===== src/rtl/regfile_pkg.sv =====
// Shared types and index helpers for the multi-port register file.
// Build option ZERO_REG_EN: when defined, register 0 is hardwired to zero and never busy.
package regfile_pkg;

  localparam int DEF_WORD_LENGTH = 16;
  localparam int DEF_ID_LENGTH   = 3;

`ifdef ZERO_REG_EN
  localparam bit ZERO_REG = 1'b1;
`else
  localparam bit ZERO_REG = 1'b0;
`endif

  typedef logic [DEF_WORD_LENGTH-1:0] word_t;
  typedef logic [DEF_ID_LENGTH-1:0]   reg_id_t;

  function automatic logic id_in_range(input int id, input int num_regs);
    return id < num_regs;
  endfunction

  // Implemented and not the hardwired zero register: may hold data and be busy.
  function automatic logic id_writable(input int id, input int num_regs);
    return id_in_range(id, num_regs) && !(ZERO_REG && id == 0);
  endfunction

endpackage


===== src/rtl/regfile_mp_if.sv =====
// Register file bus: writeback, N read ports, reservation handshake and occupancy.
// master = pipeline side (issue/decode/writeback), slave = register file.
interface regfile_mp_if #(
  parameter int WORD_LENGTH = 16,
  parameter int ID_LENGTH   = 3,
  parameter int NUM_REGS    = 2**ID_LENGTH,
  parameter int READ_PORTS  = 2
);
  localparam int CNT_W = $clog2(NUM_REGS + 1);

  logic                   wr_en;
  logic [ID_LENGTH-1:0]   wr_id;
  logic [WORD_LENGTH-1:0] wr_data;

  logic [ID_LENGTH-1:0]   rd_id   [READ_PORTS];
  logic [WORD_LENGTH-1:0] rd_data [READ_PORTS];
  logic [READ_PORTS-1:0]  rd_busy;

  logic                   rsv_en;
  logic [ID_LENGTH-1:0]   rsv_id;
  logic                   rsv_ack;
  logic [CNT_W-1:0]       busy_count;

  modport master (
    output wr_en, wr_id, wr_data, rd_id, rsv_en, rsv_id,
    input  rd_data, rd_busy, rsv_ack, busy_count
  );

  modport slave (
    input  wr_en, wr_id, wr_data, rd_id, rsv_en, rsv_id,
    output rd_data, rd_busy, rsv_ack, busy_count
  );

endinterface


===== src/rtl/regfile_scoreboard.sv =====
// Per-register busy scoreboard: reservation acknowledge, busy vector and busy count.
// A write releases its register; a reservation in the same cycle on the same id wins.
module regfile_scoreboard
  import regfile_pkg::*;
#(
  parameter  int ID_LENGTH = DEF_ID_LENGTH,
  parameter  int NUM_REGS  = 2**ID_LENGTH,
  localparam int CNT_W     = $clog2(NUM_REGS + 1)
) (
  input  logic                 clk,
  input  logic                 rst,
  input  logic                 wr_en_i,
  input  logic [ID_LENGTH-1:0] wr_id_i,
  input  logic                 rsv_en_i,
  input  logic [ID_LENGTH-1:0] rsv_id_i,
  output logic [NUM_REGS-1:0]  busy_o,
  output logic                 rsv_ack_o,
  output logic [CNT_W-1:0]     busy_count_o
);

  localparam int DEPTH = 2**ID_LENGTH;

  logic [NUM_REGS-1:0] busy_q, busy_d;
  logic [CNT_W-1:0]    count_q, count_d;
  logic [DEPTH-1:0]    busy_ext;
  logic                wr_hit;
  logic                rsv_valid;
  logic                rsv_set;

  // Unimplemented ids read as never busy.
  assign busy_ext = DEPTH'(busy_q);

  always_comb begin
    // NOTE: every variable gets a default before any branch so no path infers a latch.
    busy_d    = busy_q;
    count_d   = '0;
    wr_hit    = wr_en_i && id_writable(int'(wr_id_i), NUM_REGS);
    rsv_valid = rsv_en_i && id_in_range(int'(rsv_id_i), NUM_REGS);
    rsv_ack_o = rsv_valid && (!busy_ext[rsv_id_i] || (wr_en_i && wr_id_i == rsv_id_i));
    rsv_set   = rsv_ack_o && id_writable(int'(rsv_id_i), NUM_REGS);

    for (int r = 0; r < NUM_REGS; r++) begin
      if (wr_hit && wr_id_i == ID_LENGTH'(r)) busy_d[r] = 1'b0;
      if (rsv_set && rsv_id_i == ID_LENGTH'(r)) busy_d[r] = 1'b1;
    end

    // Counting the next vector keeps the count exact and bounded to 0..NUM_REGS.
    for (int r = 0; r < NUM_REGS; r++) begin
      count_d = count_d + CNT_W'(busy_d[r]);
    end
  end

  always_ff @(posedge clk or posedge rst) begin
    if (rst) begin
      busy_q  <= '0;
      count_q <= '0;
    end else begin
      // NOTE: non-blocking assignments so every flop samples pre-edge values.
      busy_q  <= busy_d;
      count_q <= count_d;
    end
  end

  assign busy_o       = busy_q;
  assign busy_count_o = count_q;

endmodule


===== src/rtl/regfile_mp.sv =====
// Multi-read-port register file with write-first bypass and busy scoreboard.
// Storage and read muxes live here; reservation tracking is in regfile_scoreboard.
module regfile_mp
  import regfile_pkg::*;
#(
  parameter int WORD_LENGTH = DEF_WORD_LENGTH,
  parameter int ID_LENGTH   = DEF_ID_LENGTH,
  parameter int NUM_REGS    = 2**ID_LENGTH,
  parameter int READ_PORTS  = 2
) (
  input  logic         clk,
  input  logic         rst,
  regfile_mp_if.slave  bus
);

  localparam int DEPTH = 2**ID_LENGTH;

  logic [WORD_LENGTH-1:0] mem_q [NUM_REGS];
  logic [NUM_REGS-1:0]    busy;
  logic [DEPTH-1:0]       busy_ext;
  logic                   wr_ok;

  assign wr_ok    = bus.wr_en && id_writable(int'(bus.wr_id), NUM_REGS);
  assign busy_ext = DEPTH'(busy);

  always_ff @(posedge clk or posedge rst) begin
    if (rst) begin
      // NOTE: the array is reset explicitly; operands must read as zero after reset.
      for (int r = 0; r < NUM_REGS; r++) mem_q[r] <= '0;
    end else begin
      for (int r = 0; r < NUM_REGS; r++) begin
        if (wr_ok && bus.wr_id == ID_LENGTH'(r)) mem_q[r] <= bus.wr_data;
      end
    end
  end

  regfile_scoreboard #(
    .ID_LENGTH (ID_LENGTH),
    .NUM_REGS  (NUM_REGS)
  ) u_scoreboard (
    .clk          (clk),
    .rst          (rst),
    .wr_en_i      (bus.wr_en),
    .wr_id_i      (bus.wr_id),
    .rsv_en_i     (bus.rsv_en),
    .rsv_id_i     (bus.rsv_id),
    .busy_o       (busy),
    .rsv_ack_o    (bus.rsv_ack),
    .busy_count_o (bus.busy_count)
  );

  for (genvar i = 0; i < READ_PORTS; i++) begin : g_rd
    logic readable;
    logic hit;

    // A readable id that matches the writeback takes the incoming data and is not busy.
    assign readable = id_writable(int'(bus.rd_id[i]), NUM_REGS);
    assign hit      = bus.wr_en && bus.wr_id == bus.rd_id[i];

    assign bus.rd_data[i] = !readable ? '0 :
                            hit       ? bus.wr_data : mem_q[bus.rd_id[i]];
    assign bus.rd_busy[i] = readable && busy_ext[bus.rd_id[i]] && !hit;
  end

endmodule


===== src/flat_wrapper.sv =====
// flat-port wrapper written by rule: the top's interface ports become plain ports
module regfile_mp_flat import regfile_pkg::*;
#(
  parameter int WORD_LENGTH = DEF_WORD_LENGTH,
  parameter int ID_LENGTH   = DEF_ID_LENGTH,
  parameter int NUM_REGS    = 2**ID_LENGTH,
  parameter int READ_PORTS  = 2
)
  (clk, rst, bus_wr_en, bus_wr_id, bus_wr_data, bus_rd_id, bus_rsv_en, bus_rsv_id, bus_rd_data, bus_rd_busy, bus_rsv_ack, bus_busy_count);
  regfile_mp_if #(.WORD_LENGTH(WORD_LENGTH), .ID_LENGTH(ID_LENGTH), .NUM_REGS(NUM_REGS), .READ_PORTS(READ_PORTS)) bus_i ();
  input  logic clk;
  input  logic rst;
  input wire logic [$bits(bus_i.wr_en)-1:0] bus_wr_en;
  input wire logic [$bits(bus_i.wr_id)-1:0] bus_wr_id;
  input wire logic [$bits(bus_i.wr_data)-1:0] bus_wr_data;
  input wire logic [$bits(bus_i.rd_id)-1:0] bus_rd_id;
  input wire logic [$bits(bus_i.rsv_en)-1:0] bus_rsv_en;
  input wire logic [$bits(bus_i.rsv_id)-1:0] bus_rsv_id;
  output wire logic [$bits(bus_i.rd_data)-1:0] bus_rd_data;
  output wire logic [$bits(bus_i.rd_busy)-1:0] bus_rd_busy;
  output wire logic [$bits(bus_i.rsv_ack)-1:0] bus_rsv_ack;
  output wire logic [$bits(bus_i.busy_count)-1:0] bus_busy_count;
  assign bus_i.wr_en = bus_wr_en;
  assign bus_i.wr_id = bus_wr_id;
  assign bus_i.wr_data = bus_wr_data;
  assign bus_i.rd_id = {>>{bus_rd_id}};
  assign bus_i.rsv_en = bus_rsv_en;
  assign bus_i.rsv_id = bus_rsv_id;
  assign bus_rd_data = {>>{bus_i.rd_data}};
  assign bus_rd_busy = bus_i.rd_busy;
  assign bus_rsv_ack = bus_i.rsv_ack;
  assign bus_busy_count = bus_i.busy_count;
  regfile_mp #(.WORD_LENGTH(WORD_LENGTH), .ID_LENGTH(ID_LENGTH), .NUM_REGS(NUM_REGS), .READ_PORTS(READ_PORTS)) u_core (.clk(clk), .rst(rst), .bus(bus_i));
endmodule

===== config.mk =====
export PLATFORM = asap7
export DESIGN_NAME = regfile_mp_flat
export DESIGN_NICKNAME = d
export VERILOG_FILES = /design/src/rtl/regfile_pkg.sv /design/src/rtl/regfile_mp_if.sv /design/src/rtl/regfile_scoreboard.sv /design/src/rtl/regfile_mp.sv /design/src/flat_wrapper.sv
export SDC_FILE = /design/constraint.sdc
export NUM_CORES = 1
export LEC_CHECK = 0
export CORE_ASPECT_RATIO = 0.75
export CORE_MARGIN = 1
export CORE_UTILIZATION = 45
export CORNER = TC
export DETAILED_ROUTE_END_ITERATION = 10
export DONT_BUFFER_PORTS = 1
export PLACE_DENSITY = 0.62
export SLEW_MARGIN = 15
export SYNTH_ARGS = -nofsm -noshare
export SYNTH_HDL_FRONTEND = slang
export SYNTH_SLANG_ARGS = --single-unit

===== constraint.sdc =====
# times in ps, capacitances in fF
create_clock -name clk -period 850 [get_ports clk]
set_input_delay 127.5 -clock clk [delete_from_list [all_inputs] [get_ports clk]]
set_output_delay 127.5 -clock clk [all_outputs]
set_load 0.5 [all_outputs]

==> impl_metrics.json, run 1 <==
{
  "synth.distinct_cells": 30,
  "ir_drop_mv": 1.66,
  "drive_gt1_frac": 0.285,
  "cts_hold_buf": 0,
  "nNetsFinal": 1173,
  "syn_inst": 1079,
  "finalSetupViolations": 0,
  "first_pass_iters": 4,
  "critPathLaunchType": "register",
  "seq_power_share": 0.395,
  "power.density_cell_area_mw_per_mm2": 4720,
  "place.detailed.hpwl_mm": 1.91,
  "clock_tree.buffer_depth": 2,
  "effective_utilization_at_floorplan": 0.460,
  "drcViolationCount": 0,
  "vias_in_the_first_global_route": 8498,
  "core_um2": 300,
  "timing.max_slew.rel_slack": 0.222,
  "number_of_cells_upsized_or_downsized_after_cts": 0,
  "vias": 10200,
  "p_leak_uw": 0.0946,
  "rows": 55,
  "layout.cells.most_common": "NAND2x1_ASAP7_75t_R",
  "p_comb_frac": 0.326,
  "clkLatencyLatePin_ps": 87,
  "worst_path_largest_cell_delay_ps": 97,
  "gpl.final_weighted_congestion": 0.570,
  "ys_seq_elements": 140,
  "max_freq_mhz": 1510,
  "synth_area_um2": 138,
  "worstSetupStartpoint": "u_core.u_scoreboard.busy_o[3]",
  "max_slew.worst_pin.slew_ps": 249,
  "hold_violations": 0,
  "antenna_cells_inserted": 0,
  "timing.setup.critical_path_class": "register to register",
  "master_cell_of_the_clock_root_buffer": "BUFx4_ASAP7_75t_R",
  "grt_max_degree": 133,
  "critPathCapture": "u_core.u_scoreboard.busy_count_o[2]",
  "finalWirelength_mm": 3.37,
  "crit_chain": "AND2x4 > AO211x2 > AO32x1 > OA21x2 > AO32x1 > FAx1 > INVx1 > FAx1 > INVx1 > FAx1 > INVx1 > FAx1 > INVx1 > AND3x1 > AND4x1 > OA33x2",
  "post_drt_via_cell_ratio": 8.10,
  "grt_use_total": 0.106,
  "grt_first_pass_wirelength_mm": 4.97,
  "grt.overflow.total": 0,
  "grt_setup_unrepaired": "no",
  "detailedRoute.firstIterationViolations": 307,
  "timing.critical_path.buf_inv": 4,
  "cts.sinks": 140,
  "ys.warnings.count": 1,
  "hold_path_class": "input pin to async pin",
  "cell_family_with_the_largest_share_of_critical_path_delay": "adder cells",
  "timing.critical_path.arrival_ps": 730,
  "setup.reg_to_reg.worst_slack_ps": 187,
  "synth.largest_area_cell": "DFFASRHQNx1_ASAP7_75t_R",
  "dieArea_um2": 382,
  "post_cts.repair.setup_buffers": 0,
  "layout_common_cells": "NAND2x1_ASAP7_75t_R, DFFASRHQNx1_ASAP7_75t_R, TIEHIx1_ASAP7_75t_R",
  "syn2layout_area_growth_pct": 4.72,
  "outcome": "finished clean",
  "ff2ff_path_depth": 16,
  "num-fill-cells": 1573,
  "synthDominantCellAreaShare": 0.384,
  "ant_nets": 0,
  "clock_pin_slew_on_the_worst_setup_and_hold_paths_ps": 15,
  "die_height_um": 17.2,
  "critical_path.max_fanout": 8,
  "totalNegativeSetupSlack_ps": 0,
  "port_buffers": 0,
  "final-max-slew-violation-count": 0,
  "tritoncts": "built",
  "synth_top_cells_by_area": "DFFASRHQNx1_ASAP7_75t_R, NAND2x1_ASAP7_75t_R, OA211x2_ASAP7_75t_R",
  "library_cell_contributing_the_largest_single_delay_on_the_critical_path": "FAx1_ASAP7_75t_R",
  "end_kind": "register",
  "final.hold.worst_slack_ps": 32.4,
  "multiInputGateArea_um2": 72.0,
  "p_switching_uw": 211,
  "time_the_final_worst_path_needs_with_i_o_delays_and_setup_ps": 663,
  "clock-skew-final_ps": 5.35,
  "power_frac_clock": 0.278,
  "internal-power_uw": 472,
  "die-width_um": 22.2,
  "synthesis.area_per_instance_um2": 0.128,
  "floorplan.io_pins": 71,
  "yosysSeqAreaShare": 0.384,
  "netSwitchingFraction": 0.309,
  "drt-wirelength-per-cell_um": 2.68,
  "worst_r2r_endpoint": "u_core.u_scoreboard.busy_count_o[2]",
  "cp.depth": 16,
  "regArea_um2": 53.1,
  "cts.htree.levels": 4,
  "drv.max_cap_violation_count": 0,
  "cts_inserted_buffers": 17,
  "critPathRequiredTime_ps": 917,
  "fin_crit_sh": 0.780,
  "timing.rr.start": "u_core.u_scoreboard.busy_o[3]"
}
layout make-up:
type / instances / share of cell area
clock buffers: 23 / 0.0316
clock inverters: 4 / 0.00232
inverters: 99 / 0.0305
multi-input cells: 730 / 0.498
flip-flops and latches: 140 / 0.367
well taps: 110 / 0.0222
tie cells: 140 / 0.0424
repair buffers: 9 / 0.00585
layer usage:
metal | share of wire | wire (um) | track usage
M7 | 0 | 0 | 0
M6 | 0 | 0 | 0
M5 | 0.018 | 60 | 0.0181
M4 | 0.13 | 445 | 0.0435
M3 | 0.45 | 1530 | 0.198
M2 | 0.39 | 1330 | 0.265
logic make-up after synthesis:
logic type               count (synthesis)  synth area share
AO/OA/AOI/OAI                          315             0.247
XOR/XNOR                                10            0.0119
adder cells (fa/ha/maj)                  4           0.00592
buffers and inverters                  208            0.0936
flip-flops                             140             0.384
other                                    1          0.000317
AND/OR/NAND/NOR                        401             0.256
metrics by stage:
stage / utilization / cell area, um2 / setup slack, ps / power [uW] / cells
3_5_place_dp: 0.466 / 140 / 157 / 495 / 1228
4_1_cts: 0.482 / 145 / 194 / 684 / 1255
2_1_floorplan: - / 144 / 162 / 492 / 1218
3_3_place_gp: 0.466 / 140 / 163 / 493 / 1228
5_1_grt: 0.482 / 145 / 165 / 705 / 1255
6_report: 0.482 / 145 / 187 / 683 / 1255
power groups by stage:
stage | Combinational [uW] | Sequential (uW) | Clock (uW)
floorplan | 220 | 271 | 0
global placement | 219 | 274 | 0
detailed placement | 221 | 273 | 0
CTS | 222 | 270 | 192
global route | 234 | 273 | 198
finish | 223 | 270 | 190
cells in the mapped netlist, drive strengths merged:
cell / count
XOR2: 4
AOI211: 1
OR3: 77
NAND2: 270
AO211: 2
OA33: 1
AO32: 8
NOR2: 3
OA21: 129
OR4: 2
AND2: 8
TIEHI: 1
FA: 4
AOI21: 1
INV: 99
DFFASRHQN: 140
AND4: 2
OA211: 138
AO21: 35
XNOR2: 6
BUF: 109
NOR3: 2
AND3: 37
how the worst min path moves through the flow:
| stage | from | endpoint |
|---|---|---|
| final | rst | u_core.mem_q[99] |
| after detailed placement | u_core.mem_q[116] | u_core.mem_q[116] |
| after global routing | rst | u_core.mem_q[99] |
| after CTS | rst | u_core.mem_q[99] |
| after floorplan | u_core.mem_q[100] | u_core.mem_q[100] |
| after global placement | u_core.mem_q[36] | u_core.mem_q[36] |
state kept, by name, indices dropped and copies added, names as in the netlist:
register and cells:
u_core.mem_q 128, u_core.u_scoreboard.busy_count_o 4, u_core.u_scoreboard.busy_o 8
(Power assumes the default switching activity.)
==> run 2: changes to the inputs <==
- clock period: 850 -> 630 ps (I/O delays scaled with it)
==> impl_metrics.json, run 2 (synthesis results as in run 1) <==
{
  "outcome": "finished clean",
  "m4_length_um": 417,
  "design_area_um2": 146,
  "floorplan.io_pins": 71,
  "p_leak_uw": 0.0959,
  "die_height_um": 17.2,
  "finalWirelength_mm": 3.39,
  "final.hold.worst_slack_ps": 12.8,
  "layout_common_cells": "NAND2x1_ASAP7_75t_R, DFFASRHQNx1_ASAP7_75t_R, TIEHIx1_ASAP7_75t_R",
  "rows": 55,
  "post_drt_via_cell_ratio": 8.08,
  "detailedRoute.firstIterationViolations": 310,
  "grt.overflow.total": 0,
  "power_frac_clock": 0.286,
  "placement.setup.worst_slack_ps": 7.11,
  "drt-wirelength-per-cell_um": 2.67,
  "cts_hold_buf": 0,
  "clock-skew-final_ps": 5.48,
  "clock_pin_slew_on_the_worst_setup_and_hold_paths_ps": 16,
  "max_freq_mhz": 1650,
  "die-width_um": 22.2,
  "seq_power_share": 0.383,
  "grt_first_pass_wirelength_mm": 5.06,
  "m3_wirelength_mm": 1.58,
  "power.density_cell_area_mw_per_mm2": 6510,
  "critPathLaunchType": "register",
  "vias_in_the_first_global_route": 8593,
  "critPathRequiredTime_ps": 697,
  "core_um2": 300,
  "max_slew.worst_pin.slew_ps": 270,
  "clock_tree.buffer_depth": 2,
  "effective_utilization_at_floorplan": 0.460,
  "cts.sinks": 140,
  "regArea_um2": 53.1,
  "ff2ff_path_depth": 16,
  "drv.max_cap_violation_count": 0,
  "vias": 10200,
  "finalSetupViolations": 0,
  "ir_drop_mv": 2.46,
  "time_the_final_worst_path_needs_with_i_o_delays_and_setup_ps": 607,
  "drcViolationCount": 0,
  "drt-m2-wl_mm": 1.34,
  "syn2layout_area_growth_pct": 5.52,
  "critical_path.max_fanout": 8,
  "cts.htree.levels": 4,
  "timing.max_slew.rel_slack": 0.155,
  "multiInputGateArea_um2": 72.0,
  "post_layout_nonfiller_instances": 1267,
  "ant_nets": 0,
  "antenna_cells_inserted": 0,
  "timing.setup.critical_path_class": "register to register",
  "grt_use_total": 0.107,
  "first_pass_iters": 4,
  "p_switching_uw": 293,
  "p_comb_frac": 0.331,
  "hold_violations": 0,
  "place.detailed.hpwl_mm": 1.95,
  "layout.cells.most_common": "NAND2x1_ASAP7_75t_R",
  "number_of_cells_upsized_or_downsized_after_cts": 0,
  "top_register": "u_core.mem_q",
  "final-max-slew-violation-count": 0,
  "timing.critical_path.arrival_ps": 674,
  "dieArea_um2": 382,
  "dpl.cell_count": 1232,
  "setup_ws_ps": 23.1,
  "master_cell_of_the_clock_root_buffer": "BUFx4_ASAP7_75t_R",
  "cts_inserted_buffers": 17,
  "max_ffs_per_register": 128,
  "grt_max_degree": 133,
  "port_buffers": 0,
  "clkLatencyLatePin_ps": 87,
  "end_kind": "register",
  "tritoncts": "built",
  "nNetsFinal": 1180,
  "post-route-util": 0.486,
  "hold_path_class": "input pin to async pin",
  "drive_gt1_frac": 0.292,
  "netSwitchingFraction": 0.308,
  "num-fill-cells": 1558,
  "placed_cell_area_um2": 140,
  "internal-power_uw": 656,
  "post_cts.repair.setup_buffers": 0,
  "fin_crit_sh": 0.963,
  "gpl.final_weighted_congestion": 0.555
}
## run 2: cell count changes in the layout (fill, tap and decap cells not counted)
cell,previous run,this run
BUFx3_ASAP7_75t_R,8,16
INVx3_ASAP7_75t_R,2,4
BUFx8_ASAP7_75t_R,1,4
BUFx6f_ASAP7_75t_R,1,0
BUFx10_ASAP7_75t_R,21,20
INVx4_ASAP7_75t_R,2,3
## run 2: path summary, 6_finish.rpt
check	from	endpoint	slack (ps)
setup reg to reg	u_core.u_scoreboard.busy_o[3]	u_core.u_scoreboard.busy_count_o[2]	23
hold reg to reg	u_core.mem_q[45]	u_core.mem_q[45]	70
setup / recovery	u_core.u_scoreboard.busy_o[3]	u_core.u_scoreboard.busy_count_o[2]	23
max in group asynchronous	rst	u_core.mem_q[106]	484
min in group clk	bus_wr_data[14]	u_core.mem_q[110]	15
hold / removal	rst	u_core.mem_q[116]	13
## run 2: metrics by stage
stage | TNS, ps | power (uW)
finish | 0 | 949
global route | -1.25 | 979
CTS | 0 | 949
detailed placement | 0 | 678
global placement | 0 | 675
floorplan | -26.7 | 664
## run 2: power groups by stage
stage                     clock network, uW  registers [uW]  logic, uW
after floorplan                           0             366        298
after global placement                    0             369        306
after detailed placement                  0             369        310
after CTS                               274             364        311
after global routing                    283             367        329
final                                   272             363        314
## run 2: per-layer routing
layer | part of all wire | GRT usage
M2 | 0.40 | 0.274
M3 | 0.46 | 0.204
M4 | 0.12 | 0.0352
M5 | 0.014 | 0.0153
M6 | 0.0021 | 0
M7 | 0 | 0
## run 2: worst max-delay path, stage by stage (launching register included)
cell and delay (ps):
DFFASRHQNx1_ASAP7_75t_R 69, AND2x4_ASAP7_75t_R 28, AO211x2_ASAP7_75t_R 22, AO32x1_ASAP7_75t_R 34, OA21x2_ASAP7_75t_R 35, AO32x1_ASAP7_75t_R 45, FAx1_ASAP7_75t_R 64, INVx1_ASAP7_75t_R 22
FAx1_ASAP7_75t_R 45, INVx1_ASAP7_75t_R 18, FAx1_ASAP7_75t_R 23, INVx1_ASAP7_75t_R 18, FAx1_ASAP7_75t_R 55, INVx1_ASAP7_75t_R 23, AND3x1_ASAP7_75t_R 27, AND4x1_ASAP7_75t_R 30
OA33x2_ASAP7_75t_R 26
## run 2: final cells by class
type / instances / share of cell area
clock buffer: 25 / 0.0335
timing repair buffer: 16 / 0.00961
multi-input combinational: 730 / 0.494
sequential: 140 / 0.364
tie: 140 / 0.0420
tap: 110 / 0.0220
inverter: 99 / 0.0302
clock inverter: 7 / 0.00390
